--- src/rtl/ascii_font_pkg.sv ---
// ascii_font_pkg: shared glyph geometry, glyph bitmaps and ASCII codes for the character-cell font
package ascii_font_pkg;

    localparam int ROWS_PER_CELL = 10;
    localparam int GLYPH_CNT     = 5;
    localparam int ROW_W         = $clog2(ROWS_PER_CELL);
    localparam int IDX_W         = $clog2(GLYPH_CNT);

    // Row 0 is the most significant byte so bitmaps read top-to-bottom in source
    typedef logic [0:ROWS_PER_CELL-1][7:0] glyph_t;

    // Every glyph has two blank rows above and below a six-row body
    function automatic glyph_t mk_glyph(input logic [47:0] body);
        return {16'h0000, body, 16'h0000};
    endfunction

    localparam glyph_t GLYPH_TAB [GLYPH_CNT] = '{
        mk_glyph(48'h7884_84FC_8484),
        mk_glyph(48'h8484_FC84_8484),
        mk_glyph(48'h0404_0484_8478),
        mk_glyph(48'h7884_8484_8478),
        mk_glyph(48'h0000_0000_0000)
    };

    localparam logic [7:0] CODE_TAB [GLYPH_CNT] = '{8'h41, 8'h48, 8'h4A, 8'h4F, 8'h20};

endpackage

--- src/rtl/glyph_row_rom.sv ---
// glyph_row_rom: combinational lookup of one pixel row of one glyph
module glyph_row_rom
    import ascii_font_pkg::*;
(
    input  logic [IDX_W-1:0] glyph_idx,
    input  logic [ROW_W-1:0] row,
    output logic [7:0]       row_bits
);

    // Out-of-range glyph or row reads as a blank row
    always_comb begin
        row_bits = 8'h00;
        if (int'(glyph_idx) < GLYPH_CNT && int'(row) < ROWS_PER_CELL)
            row_bits = GLYPH_TAB[glyph_idx][row];
    end

endmodule

--- src/rtl/pixel_to_ascii_decoder.sv ---
// pixel_to_ascii_decoder: identifies the ASCII glyph held in a streamed character cell
module pixel_to_ascii_decoder
    import ascii_font_pkg::*;
#(
    parameter logic [7:0] UNKNOWN_CODE = 8'h3F
) (
    input  logic       clk,
    input  logic       rst_n,
    input  logic       cell_start,
    input  logic       row_valid,
    output logic       row_ready,
    input  logic [7:0] pixel_row,
    output logic       out_valid,
    input  logic       out_ready,
    output logic [7:0] ascii,
    output logic       matched
);

    localparam logic [ROW_W-1:0]     LAST_ROW = ROW_W'(ROWS_PER_CELL - 1);
    localparam logic [GLYPH_CNT-1:0] ALL_ONES = '1;

    logic [ROW_W-1:0]     row_cnt_q, row_cnt_d;
    logic [GLYPH_CNT-1:0] mask_q, mask_d;
    logic                 out_valid_q, out_valid_d;
    logic [7:0]           ascii_q, ascii_d;
    logic                 matched_q, matched_d;
    logic [ROW_W-1:0]     eff_row;
    logic [7:0]           rom_row [GLYPH_CNT];
    logic [GLYPH_CNT-1:0] hit, mask_next;
    logic [7:0]           ascii_sel;
    logic                 last, accept, complete;

    // cell_start makes the incoming row row 0 regardless of the counter
    assign eff_row = cell_start ? '0 : row_cnt_q;

    for (genvar g = 0; g < GLYPH_CNT; g++) begin : g_rom
        glyph_row_rom u_rom (
            .glyph_idx (IDX_W'(g)),
            .row       (eff_row),
            .row_bits  (rom_row[g])
        );
        assign hit[g] = rom_row[g] == pixel_row;
    end

    assign last      = row_cnt_q == LAST_ROW;
    assign row_ready = !(last && out_valid_q && !out_ready);
    assign accept    = row_valid && row_ready;
    assign complete  = accept && !cell_start && last;
    assign mask_next = (cell_start ? ALL_ONES : mask_q) & hit;

    // Code of the surviving glyph; glyphs are distinct so at most one bit is set
    always_comb begin
        ascii_sel = UNKNOWN_CODE;
        for (int k = 0; k < GLYPH_CNT; k++)
            if (mask_next[k]) ascii_sel = CODE_TAB[k];
    end

    // Row counter, match mask and output register next state
    always_comb begin
        row_cnt_d   = row_cnt_q;
        mask_d      = mask_q;
        out_valid_d = out_valid_q && !out_ready;
        ascii_d     = ascii_q;
        matched_d   = matched_q;
        if (cell_start) begin
            row_cnt_d = accept ? ROW_W'(1) : '0;
            mask_d    = accept ? mask_next : ALL_ONES;
        end else if (accept) begin
            row_cnt_d = last ? '0 : row_cnt_q + 1'b1;
            mask_d    = last ? ALL_ONES : mask_next;
        end
        if (complete) begin
            out_valid_d = 1'b1;
            ascii_d     = ascii_sel;
            matched_d   = |mask_next;
        end
    end

    // State registers; reset discards any partial cell and pending result
    always_ff @(posedge clk or negedge rst_n) begin
        if (!rst_n) begin
            row_cnt_q   <= '0;
            mask_q      <= ALL_ONES;
            out_valid_q <= 1'b0;
            ascii_q     <= 8'h00;
            matched_q   <= 1'b0;
        end else begin
            row_cnt_q   <= row_cnt_d;
            mask_q      <= mask_d;
            out_valid_q <= out_valid_d;
            ascii_q     <= ascii_d;
            matched_q   <= matched_d;
        end
    end

    assign out_valid = out_valid_q;
    assign ascii     = ascii_q;
    assign matched   = matched_q;

endmodule

--- config.mk ---
export PLATFORM = asap7
export DESIGN_NAME = pixel_to_ascii_decoder
export DESIGN_NICKNAME = d
export VERILOG_FILES = /design/src/rtl/ascii_font_pkg.sv /design/src/rtl/glyph_row_rom.sv /design/src/rtl/pixel_to_ascii_decoder.sv
export SDC_FILE = /design/constraint.sdc
export NUM_CORES = 1
export LEC_CHECK = 0
export ABC_AREA = 1
export BUFFER_PORTS_ARGS = -buffer_cell BUFx2_ASAP7_75t_R
export CAP_MARGIN = 20
export CORE_ASPECT_RATIO = 0.7
export CORE_MARGIN = 2
export CORE_UTILIZATION = 25
export CORNER = BC
export CTS_BUF_LIST = BUFx8_ASAP7_75t_R
export DETAILED_ROUTE_END_ITERATION = 8
export PLACE_DENSITY = 0.54
export SETUP_SLACK_MARGIN = 50.0
export SLEW_MARGIN = 40
export SYNTH_ARGS = -nofsm -noshare
export SYNTH_HDL_FRONTEND = slang
export SYNTH_SLANG_ARGS = --single-unit
--- constraint.sdc ---
# times in ps, capacitances in fF
create_clock -name clk -period 486 [get_ports clk]
set_input_delay 145.8 -clock clk [delete_from_list [all_inputs] [get_ports clk]]
set_output_delay 145.8 -clock clk [all_outputs]
set_load 1 [all_outputs]
; Word-level counts from Yosys, hierarchy flattened
; Memory sizes are Yosys's and may differ from the RTL's.
; Cells that the tools add are included.
[totals]
regBits = 19
rom_bits = 640
inputBits = 13
output_inout_bits = 11
wordCells = 63
mem_count = 5
[memory_table]
columns = name, depth, word_bits, read_ports, rd_clocked_by_memory_dff, wr, line_no
row1 = (no name shown), 16, 8, 1, 0, 0, glyph_row_rom.sv:14  ; row_bits = GLYPH_TAB[glyph_idx][row];
row2 = (no name shown), 16, 8, 1, 0, 0, glyph_row_rom.sv:14
row3 = (no name shown), 16, 8, 1, 0, 0, glyph_row_rom.sv:14
row4 = (no name shown), 16, 8, 1, 0, 0, glyph_row_rom.sv:14
row5 = (no name shown), 16, 8, 1, 0, 0, glyph_row_rom.sv:14
[op_classes]
n_addsub = 1
magnitude_cmp = 2
n_eq_ne = 6
n_mux = 31
bitwise = 2
reduce_logical = 11
[ops]
columns = cell, count
row1 = $mux 8, 18
row2 = $eq 8x8->1, 5
row3 = $mux 5, 5
row4 = $mux 4, 4
row5 = $mux 7, 2
row6 = $logic_and 1x1->1, 6
row7 = $and 5x5->5, 1
row8 = $ge 5x5->1 const B, 1
row9 = $not 4->5, 1
row10 = $reduce_or 5->1, 1
row11 = $add 4x1->4 const B, 1
row12 = $eq 4x4->1 const B, 1
row13 = $lt 4x4->1 const B, 1
row14 = $logic_not 1->1, 3
row15 = $mux 1, 2
row16 = $reduce_bool 2->1, 1

; Logic depth before layout (Yosys ltp)
; Gate-level depths: netlist of the first run.
[logic_depth]
word_depth = 13
mapped_depth = 12
ltp_nobuf = 11

; Cells and area by module
; A second synthesis of the first run with hierarchy kept.
[hier_totals]
cells_unflattened = 412
hier_area_um2 = 46.510
[by_module_without_submodules]
columns = mod, instances, cells_each, area_per_inst_um2
row1 = pixel_to_ascii_decoder, 1, 209, 26.958
row2 = glyph_row_rom at g_rom[0].u_rom ..., 4, 40, 3.864
row3 = glyph_row_rom at g_rom[1].u_rom, 1, 43, 4.097

; Worst setup path before layout of the first run
; OpenSTA, ideal clock, no wires.
[synth_timing]
path_kind = input -> output
from = in out_ready
to = out row_ready
arrival_time_ps = 175.9
required_time_ps = 340.2
path_slack_ps = 164.3
cell_stages = 3
path_cell_list = NOR2x1 > AND2x2 > INVx1
[synth_between]
elab_chain_len = 3
[synth_lines]
columns = item, line_no
row1 = from (decl), pixel_to_ascii_decoder.sv:14  ; input logic out_ready,
row2 = $logic_not 1->1, pixel_to_ascii_decoder.sv:46  ; assign row_ready = !(last && out_valid_q && !out_ready);
row3 = $logic_and 1x1->1, pixel_to_ascii_decoder.sv:46
row4 = $logic_not 1->1, pixel_to_ascii_decoder.sv:46
row5 = to (decl), pixel_to_ascii_decoder.sv:11  ; output logic row_ready,
; Every way passes these cells.

; Worst setup path in the final report of the first run
; Ends and elaborated chain as after synthesis.

==> results by group, run 1 <==
Clock tree
  • Clock root buffer: BUFx8
  • Post-CTS sizing: 0
  • Worst-Skew Late Latency: 34 ps
  • Clock Sinks: 18
  • CTS clk-pin slew, worst paths: 11 ps
  • Hold buffer count at CTS: 0
  • CTS tree: built
  • Num CTS Buffers: 3
  • Max Root-Sink Buffers: 2
  • Htree depth: 1
  • Post-CTS Setup Inserts: 0

Placed design
  • Count of input and output buffers: 22
  • Worst slack, placed: 135 ps
  • Post-Place Cells: 262
  • DP HPWL: 351 µm
  • Placed instance area: 25.3 µm²
  • Gpl congestion: 0.540

Logic synthesis
  • Post-synthesis sequential area ratio: 30.7%
  • Fraction of registers with async set/reset: 100%
  • Avg Cell Area, Syn: 0.128 µm²
  • Post-synth top area share: 30.7%
  • Yosys reg bits: 18
  • Synth Cell Area: 22.2 µm²
  • Synth area leader: DFFASRHQNx1
  • Ys Warns: 1
  • Top post-synthesis cells by area: DFFASRHQNx1 (31%), NAND2x1 (7.9%), AOI21x1 (5.8%)
  • Synth Instances: 173
  • Most used DFF post-synth: DFFASRHQNx1
  • Yosys cell types: 35

Worst setup path
  • Crit path capture type: output port
  • Delay-heaviest family, CP: buffers and inverters
  • CP Capture Point: row_ready
  • Crit Path Class: in -> out
  • Worst reg2reg path depth: 9
  • Crit. path cell count: 5
  • Crit-path max cell delay: 17 ps
  • Worst Setup SP: out_ready
  • Worst-path cell chain: BUFx2 -> NOR2x1 -> AND2x2 -> INVx1 -> BUFx2
  • Reg-to-reg critical path endpoint: ascii[1]
  • Critical Path Fanout Max: 3
  • Reg2reg setup slack: 212 ps
  • Required time worst endpoint: 340 ps
  • Worst R2R Start: row_cnt_q[1]
  • CP arrival: 205 ps
  • Worst setup SP type: primary input
  • Buf/Inv on CP: 3
  • Most frequent CP cell: BUFx2
  • Slowest stage cell, crit path: AND2x2

Final layout
  • Design area: 26.0 µm²
  • FILL cells: 392
  • Core Util, Final: 30.8%
  • Non-filler cells, final: 266
  • Final net count: 224
  • Antenna Cells: 0
  • Share of layout cells above drive strength 1: 31.4%
  • Area growth syn-to-layout: 17.2%

Power
  • Clock share of power: 33.5%
  • Sw Ratio: 34.5%
  • Maximum vdd ir drop: 3100 µV
  • Comb power frac: 31.7%
  • Sequential share of power: 34.9%
  • Internal: 0.110 mW
  • Total power: 0.167 mW
  • Psw: 0.0576 mW
  • Power Density: 6430 nW/µm²
  • Leak: 14.1 nW

STA
  • Post-layout min period: 351 ps
  • Final TNS setup: 0 ps
  • Tightest Pin Transition: 95.4 ps
  • Setup slack after layout: 135 ps
  • Max Slew Vio Count: 0
  • RSZ-0062 raised after global routing: no
  • Hold Fails Final Rpt: 0
  • F_max: 2850 MHz
  • Skew final: 1.49 ps
  • Period utilization: 72.2%
  • Slew Limit Headroom: 70.2%
  • Setup-failing EPs final: 0
  • Hold slack: 38.2 ps

Run status
  • Outcome: finished clean

Global route
  • Largest net degree at the start of global routing: 19
  • Vias in the first global route: 1312
  • Total gr overflow: 0
  • Overall fraction of global-route tracks in use: 2.90%
  • First-pass GRT wire length: 672 µm

Floorplan
  • I/O pin count: 24
  • Die Span X: 15.3 µm
  • Die area: 181 µm²
  • Core Region: 84.5 µm²
  • Initial Util: 26.3%
  • Die Ht: 11.9 µm
  • # rows: 28

Route
  • Detailed-route wire length per cell: 1.52 µm
  • Routed Antenna Nets: 0
  • Starting DRT DRC Count: 28
  • Via Count: 1418
  • Vias per inst: 5.33
  • # DRC: 0
  • First-pass iteration count of the detailed router: 2
  • Drt total wl: 403 µm

Hold path
  • Hold/Removal Path Class: reg -> reg
  • Min-Delay Startpoint: ascii[1]

Run
  • Max Cap Viol: 0
## cells in the mapped netlist, drive strengths merged (2+ instances only)
master / n
NAND2: 25
BUF: 6
INV: 36
NOR2: 14
XOR2: 3
NOR3: 2
AOI22: 5
NAND3: 6
AOI21: 11
AND4: 2
AND2: 10
AND3: 5
OR2: 2
DFFASRHQN: 18
AO21: 9
OA21: 3
OR4: 2
OAI21: 9
## final cells by class
class | count | area [µm²] | area share [%]
clock buffer | 4 | 0.700 | 2.69
inverter | 36 | 1.78 | 6.84
timing repair buffer | 22 | 1.60 | 6.17
tap | 56 | 1.63 | 6.28
tie | 19 | 0.831 | 3.20
multi-input combinational | 111 | 12.6 | 48.6
sequential | 18 | 6.82 | 26.2
## sequential cells by signal, summed over array words and instances (netlist names)
signal / cells
row_cnt_q: 4
out_valid: 1
mask_q: 5
matched: 1
ascii: 7
## how the worst min path moves through the flow
stage	endpoint	slack (ps)	cells past startpoint
after floorplan	ascii[1]	37	1
after global placement	ascii[1]	38	1
after detailed placement	ascii[1]	39	1
after CTS	ascii[1]	39	1
after global routing	mask_q[4]	39	1
final	ascii[1]	38	1
## cell families (layout without fill, tap and decap cells)
logic type	Yosys count	in the layout	synth area share, %
AO/OA/AOI/OAI	39	39	19.9
XOR/XNOR	4	4	2.89
flip-flops	18	18	30.7
AND/OR/NAND/NOR	68	68	34.2
buffers and inverters	42	62	11.9
other	2	19	0.394
## layer usage
layer / GRT usage, % / wire [µm] / part of all wire, %
M2: 7.99 / 207 / 51
M3: 4.23 / 147 / 36
M4: 1.53 / 34 / 8.4
M5: 0.510 / 12 / 3.0
M6: 0 / 0 / 0
M7: 0 / 0 / 0
## worst register-to-register path: stages (launching register included)
cell	delay (ps)
DFFASRHQNx1	65
INVx3	15
NOR2x1	14
AND3x1	32
INVx1	9
OR4x1	58
INVx4	23
NAND2x1	16
AO21x1	21
OAI21x1	6
## layout by cell type, fill, tap and decap left out, drive strengths merged, types with 2 or more instances in the layout
master,Yosys,layout
NAND2,25,25
OAI21,9,9
OA21,3,3
OR4,2,2
NOR3,2,2
AND2,10,10
AND4,2,2
AOI22,5,5
NAND3,6,6
AND3,5,5
INV,36,36
AO21,9,9
BUF,6,26
XOR2,3,3
TIEHI,1,18
AOI21,11,11
OR2,2,2
DFFASRHQN,18,18
NOR2,14,14
## power groups by stage
stage / clock [mW] / sequential [mW] / combinational (mW)
finish: 0.0560 / 0.0583 / 0.0530
global route: 0.0586 / 0.0587 / 0.0561
CTS: 0.0569 / 0.0584 / 0.0535
detailed placement: 0 / 0.0593 / 0.0534
global placement: 0 / 0.0594 / 0.0533
floorplan: 0 / 0.0568 / 0.0470
Power figures use the tool's default switching activity.
==> inputs of run 2 (changes only) <==
--- a/config.mk
+++ b/config.mk
@@ -14,7 +14,7 @@
 export CORNER = BC
 export CTS_BUF_LIST = BUFx8_ASAP7_75t_R
 export DETAILED_ROUTE_END_ITERATION = 8
-export PLACE_DENSITY = 0.54
+export PLACE_DENSITY = 0.56
 export SETUP_SLACK_MARGIN = 50.0
 export SLEW_MARGIN = 40
 export SYNTH_ARGS = -nofsm -noshare
==> constraint.sdc (replaced) <==
# times in ps, capacitances in fF
create_clock -name clk -period 310 [get_ports clk]
set_input_delay 93 -clock clk [delete_from_list [all_inputs] [get_ports clk]]
set_output_delay 93 -clock clk [all_outputs]
set_load 1 [all_outputs]
==> run 2 against run 1 <==
Effect of this change:
- clock-buffer cell count down 1
- combinational power up 82%
- utilization up 0.83 points
- flip-flop and latch count unchanged
- global-route usage up 0.15 points
- total power up 52%
- die area unchanged
- highest routed layer unchanged
- critical path depth up 1
- clock skew up 0.33 ps
- clock power up 28%
- via count up 6.9%
- routed wire length up 10%
==> results by group, run 2 (same netlist as run 1, synthesis figures left out) <==
Run status
  • Outcome: finished clean

Final layout
  • Core Util, Final: 31.6%
  • Antenna Cells: 0
  • Share of layout cells above drive strength 1: 34.6%
  • Area growth syn-to-layout: 20.4%
  • Final net count: 232
  • Commonest non-fill, non-tap cells in the layout: INVx1 (29), BUFx2 (22), NAND2x1 (20), DFFASRHQNx1 (18), TIEHIx1 (18)
  • Number of flip-flops in the largest register: 7
  • Commonest non-fill, non-tap cell in the layout: INVx1

STA
  • Setup-failing EPs final: 0
  • Post-layout min period: 257 ps
  • Final TNS setup: 0 ps
  • Hold Fails Final Rpt: 0
  • Skew final: 1.82 ps
  • Setup slack after layout: 53.4 ps
  • Period utilization: 82.8%
  • Slew Limit Headroom: 78.3%
  • RSZ-0062 raised after global routing: no
  • Max Slew Vio Count: 0
  • Tightest Pin Transition: 69.4 ps
  • F_max: 3900 MHz

Worst setup path
  • CP arrival: 164 ps
  • Worst setup SP type: flip-flop
  • Required time worst endpoint: 217 ps
  • Critical Path Fanout Max: 5
  • Crit path capture type: output port
  • Crit Path Class: reg -> out

Run
  • Max Cap Viol: 0

Power
  • Maximum vdd ir drop: 4470 µV
  • Power Density: 9510 nW/µm²
  • Leak: 15.0 nW

Clock tree
  • CTS tree: built
  • Num CTS Buffers: 3
  • Clock Sinks: 18
  • Clock root buffer: BUFx8
  • Worst-Skew Late Latency: 34 ps
  • Htree depth: 1
  • CTS clk-pin slew, worst paths: 10 ps
  • Max Root-Sink Buffers: 2

Route
  • First-pass iteration count of the detailed router: 2
  • Vias per inst: 5.55
  • Via Count: 1516
  • Starting DRT DRC Count: 5
  • Detailed-route wire length per cell: 1.63 µm
  • Drt total wl: 445 µm
  • Routed Antenna Nets: 0
  • # DRC: 0

Floorplan
  • Core Region: 84.5 µm²
  • Initial Util: 26.3%
  • Die Ht: 11.9 µm
  • I/O pin count: 24
  • Die Span X: 15.3 µm
  • # rows: 28
  • Die area: 181 µm²

Global route
  • First-pass GRT wire length: 697 µm
  • Overall fraction of global-route tracks in use: 3.05%
  • Largest net degree at the start of global routing: 19
  • Total gr overflow: 0
  • Vias in the first global route: 1342

Placed design
  • DP HPWL: 372 µm
  • Gpl congestion: 0.528
  • Count of input and output buffers: 22
  • Worst slack, placed: 23.5 ps

Hold path
  • Hold/Removal Path Class: reg -> reg
==> run 2: stage by stage <==
step	cell area [µm²]	std cells	hold slack [ps]	power (mW)
2_1_floorplan	22.9	190	36.9	0.163
3_3_place_gp	25.4	263	38.7	0.177
3_5_place_dp	25.4	263	38.1	0.177
4_1_cts	26.4	270	39.1	0.253
5_1_grt	26.7	273	40.3	0.263
6_report	26.7	273	38.7	0.254
==> run 2: final timing paths <==
path	startpoint	endpoint	slack (ps)	cells past startpoint
max in group asynchronous	rst_n	mask_q[3]	208	1
min	ascii[1]	ascii[1]	39	1
min reg2reg	ascii[1]	ascii[1]	39	1
min in group asynchronous	rst_n	ascii[1]	67	1
max	row_cnt_q[1]	row_ready	53	6
max reg2reg	row_cnt_q[0]	ascii[2]	79	10
==> run 2: where the power goes <==
part	switching [mW]	internal, mW	leakage [nW]
registers	0.00706	0.0786	2.05
clock network	0.0279	0.0439	0.457
logic	0.0567	0.0400	12.5
==> run 2: critical path, cell delays in order (launching register included) <==
cell and delay, ps:
DFFASRHQNx1 49, INVx3 13, NOR2x2 10, AND3x4 24, AND2x2 16, INVx1 5, BUFx2 13
==> run 2: metal layers <==
| layer | wire length [µm] | share of wire (%) | vias to the layer above | track usage (%) |
|---|---|---|---|---|
| M7 | 0 | 0 | - | 0 |
| M6 | 0 | 0 | 0 | 0 |
| M5 | 7 | 1.6 | 0 | 0.348 |
| M4 | 42 | 9.4 | 12 | 1.77 |
| M3 | 175 | 39 | 67 | 4.71 |
| M2 | 220 | 49 | 828 | 8.11 |
| M1 | - | - | 609 | - |
==> run 2: area by class of cell <==
cell class,instances,area [µm²]
Inverter,36,1.78
Timing Repair Buffer,30,2.30
Tap cell,56,1.63
Clock buffer,3,0.525
Fill cell,435,57.8
Tie cell,19,0.831
Sequential cell,18,6.82
Multi-Input combinational cell,111,12.8
==> run 2: what timing repair did <==
action                     4_1_cts  5_1_grt
setup buffers                    4        3
resized for setup                2        1
pin swaps                        0        1
setup endpoints to repair        1        1
hold buffers                     0        0
==> inputs of run 3 (changes only) <==
--- a/config.mk
+++ b/config.mk
@@ -14,7 +14,7 @@
 export CORNER = BC
 export CTS_BUF_LIST = BUFx8_ASAP7_75t_R
 export DETAILED_ROUTE_END_ITERATION = 8
-export PLACE_DENSITY = 0.56
+export PLACE_DENSITY = 0.54
 export SETUP_SLACK_MARGIN = 50.0
 export SLEW_MARGIN = 40
 export SYNTH_ARGS = -nofsm -noshare
==> constraint.sdc (replaced) <==
# times in ps, capacitances in fF
create_clock -name clk -period 240 [get_ports clk]
set_input_delay 72 -clock clk [delete_from_list [all_inputs] [get_ports clk]]
set_output_delay 72 -clock clk [all_outputs]
set_load 1 [all_outputs]
==> run 3 against run 2 <==
Effect of this change:
- utilization increased by 4.9 points
- via count increased by 8.5%
- clock-buffer cell count stayed put
- global-route usage is 0.090 points higher
- first-iteration DRC count rose to 4.2 times the previous value
- routed wire length rose by 6.1%
- sequential share of layout area shrank 3.4 points
- clock skew is 0.37 ps lower
- hold slack worse by 0.25 ps
- critical endpoint unchanged
==> results by group, run 3 (same netlist as run 1, synthesis figures left out) <==
Run status
  • Outcome: finished clean

Floorplan
  • Die Ht: 11.9 µm
  • Die Span X: 15.3 µm
  • I/O pin count: 24
  • Core Region: 84.5 µm²
  • Initial Util: 26.3%
  • Die area: 181 µm²
  • # rows: 28

Placed design
  • Count of input and output buffers: 22
  • Placed instance area: 27.3 µm²
  • Gpl congestion: 0.544
  • DP HPWL: 383 µm
  • Worst slack, placed: -18.7 ps

Worst setup path
  • CP arrival: 160 ps
  • Required time worst endpoint: 168 ps
  • Critical Path Fanout Max: 2
  • Buf/Inv on CP: 4
  • Reg2reg setup slack: 11 ps
  • Delay-heaviest family, CP: flip-flops
  • Worst setup SP type: flip-flop
  • Crit Path Class: reg -> out
  • Crit-path max cell delay: 44 ps
  • Slowest stage cell, crit path: DFFASRHQNx1
  • Most frequent CP cell: BUFx3
  • Crit path capture type: output port
  • Worst-path cell chain: BUFx3 -> INVx3 -> NOR2x2 -> AND3x4 -> AND2x4 -> INVx2 -> BUFx3

Clock tree
  • CTS tree: built
  • Num CTS Buffers: 3
  • Clock root buffer: BUFx8
  • Max Root-Sink Buffers: 2
  • CTS clk-pin slew, worst paths: 11 ps
  • Hold buffer count at CTS: 0
  • Worst-Skew Late Latency: 34 ps
  • Clock Sinks: 18
  • Htree depth: 1

STA
  • Period utilization: 96.8%
  • Hold Fails Final Rpt: 0
  • Tightest Pin Transition: 72.8 ps
  • Hold slack: 38.5 ps
  • Setup slack after layout: 7.69 ps
  • Slew Limit Headroom: 77.2%
  • Post-layout min period: 232 ps
  • F_max: 4300 MHz
  • Setup-failing EPs final: 0
  • Skew final: 1.45 ps
  • Max Slew Vio Count: 0
  • RSZ-0062 raised after global routing: yes

Route
  • Drt total wl: 472 µm
  • M3 wire length: 194 µm
  • Starting DRT DRC Count: 21
  • Via Count: 1645
  • Routed length on M4: 35 µm
  • # DRC: 0
  • Detailed-route wire length per cell: 1.53 µm
  • Vias per inst: 5.34
  • First-pass iteration count of the detailed router: 2
  • Routed Antenna Nets: 0
  • M2 wire length: 232 µm

Global route
  • Vias in the first global route: 1471
  • Largest net degree at the start of global routing: 19
  • Total gr overflow: 0
  • First-pass GRT wire length: 725 µm
  • Overall fraction of global-route tracks in use: 3.14%

Final layout
  • Area growth syn-to-layout: 39.0%
  • Core Util, Final: 36.5%
  • Commonest non-fill, non-tap cells in the layout: BUFx3 (35), INVx1 (26), BUFx2 (20)
  • Design area: 30.8 µm²
  • Number of flip-flops in the largest register: 7
  • Final net count: 267
  • Antenna Cells: 0
  • FILL cells: 438
  • Share of layout cells above drive strength 1: 46.8%
  • Commonest non-fill, non-tap cell in the layout: BUFx3

Power
  • Power Density: 11800 nW/µm²
  • Maximum vdd ir drop: 4160 µV
  • Leak: 20.8 nW

Hold path
  • Hold/Removal Path Class: reg -> reg

Run
  • Max Cap Viol: 0
## run 3: cell types whose count changed in the layout (fill, tap and decap cells not counted), sizes merged
cell / change
BUF: +35
## run 3: metal layers
| metal | share of wire [%] | global-route usage, % | vias up |
|---|---|---|---|
| M1 | - | - | 680 |
| M3 | 41 | 5.04 | 57 |
| M4 | 7.4 | 1.57 | 13 |
| M7 | 0 | 0 | - |
| M5 | 1.9 | 0.417 | 0 |
| M2 | 49 | 8.31 | 895 |
| M6 | 0 | 0 | 0 |
## run 3: final cells by class
type	instances	area, µm²	share of cell area, %
clock buffers	3	0.525	1.70
inverters	36	1.85	6.00
repair buffers	65	5.98	19.4
multi-input cells	111	13.2	42.8
flip-flops and latches	18	6.82	22.1
well taps	56	1.63	5.30
tie cells	19	0.831	2.70
## run 3: worst paths after layout
check                             start        end  cells past startpoint
setup reg to reg           row_cnt_q[1]   ascii[6]                     13
min in group asynchronous         rst_n  out_valid                      1
hold / removal                 ascii[1]   ascii[1]                      1
setup / recovery           row_cnt_q[1]  row_ready                      7
hold reg to reg                ascii[1]   ascii[1]                      1
max in group asynchronous         rst_n  mask_q[1]                      1
## run 3: what timing repair did
action                                  4_1_cts  5_1_grt
gates resized for setup                       6       16
pin swaps                                     6       14
endpoints found under the setup margin       17       17
setup buffers                                 7       16
hold endpoints to repair                      0        0
## run 3: per-stage QoR
step / power (mW) / setup TNS, ps / std cells
after CTS: 0.347 / 0 / 292
final: 0.363 / 0 / 308
after global placement: 0.242 / -106 / 282
after detailed placement: 0.242 / -124 / 282
after global routing: 0.375 / 0 / 308
after floorplan: 0.211 / 0 / 190
## run 3: where the power goes
group / internal (mW) / switching [mW]
clock: 0.0567 / 0.0352
combinational: 0.0773 / 0.0841
sequential: 0.101 / 0.00791
total: 0.236 / 0.127
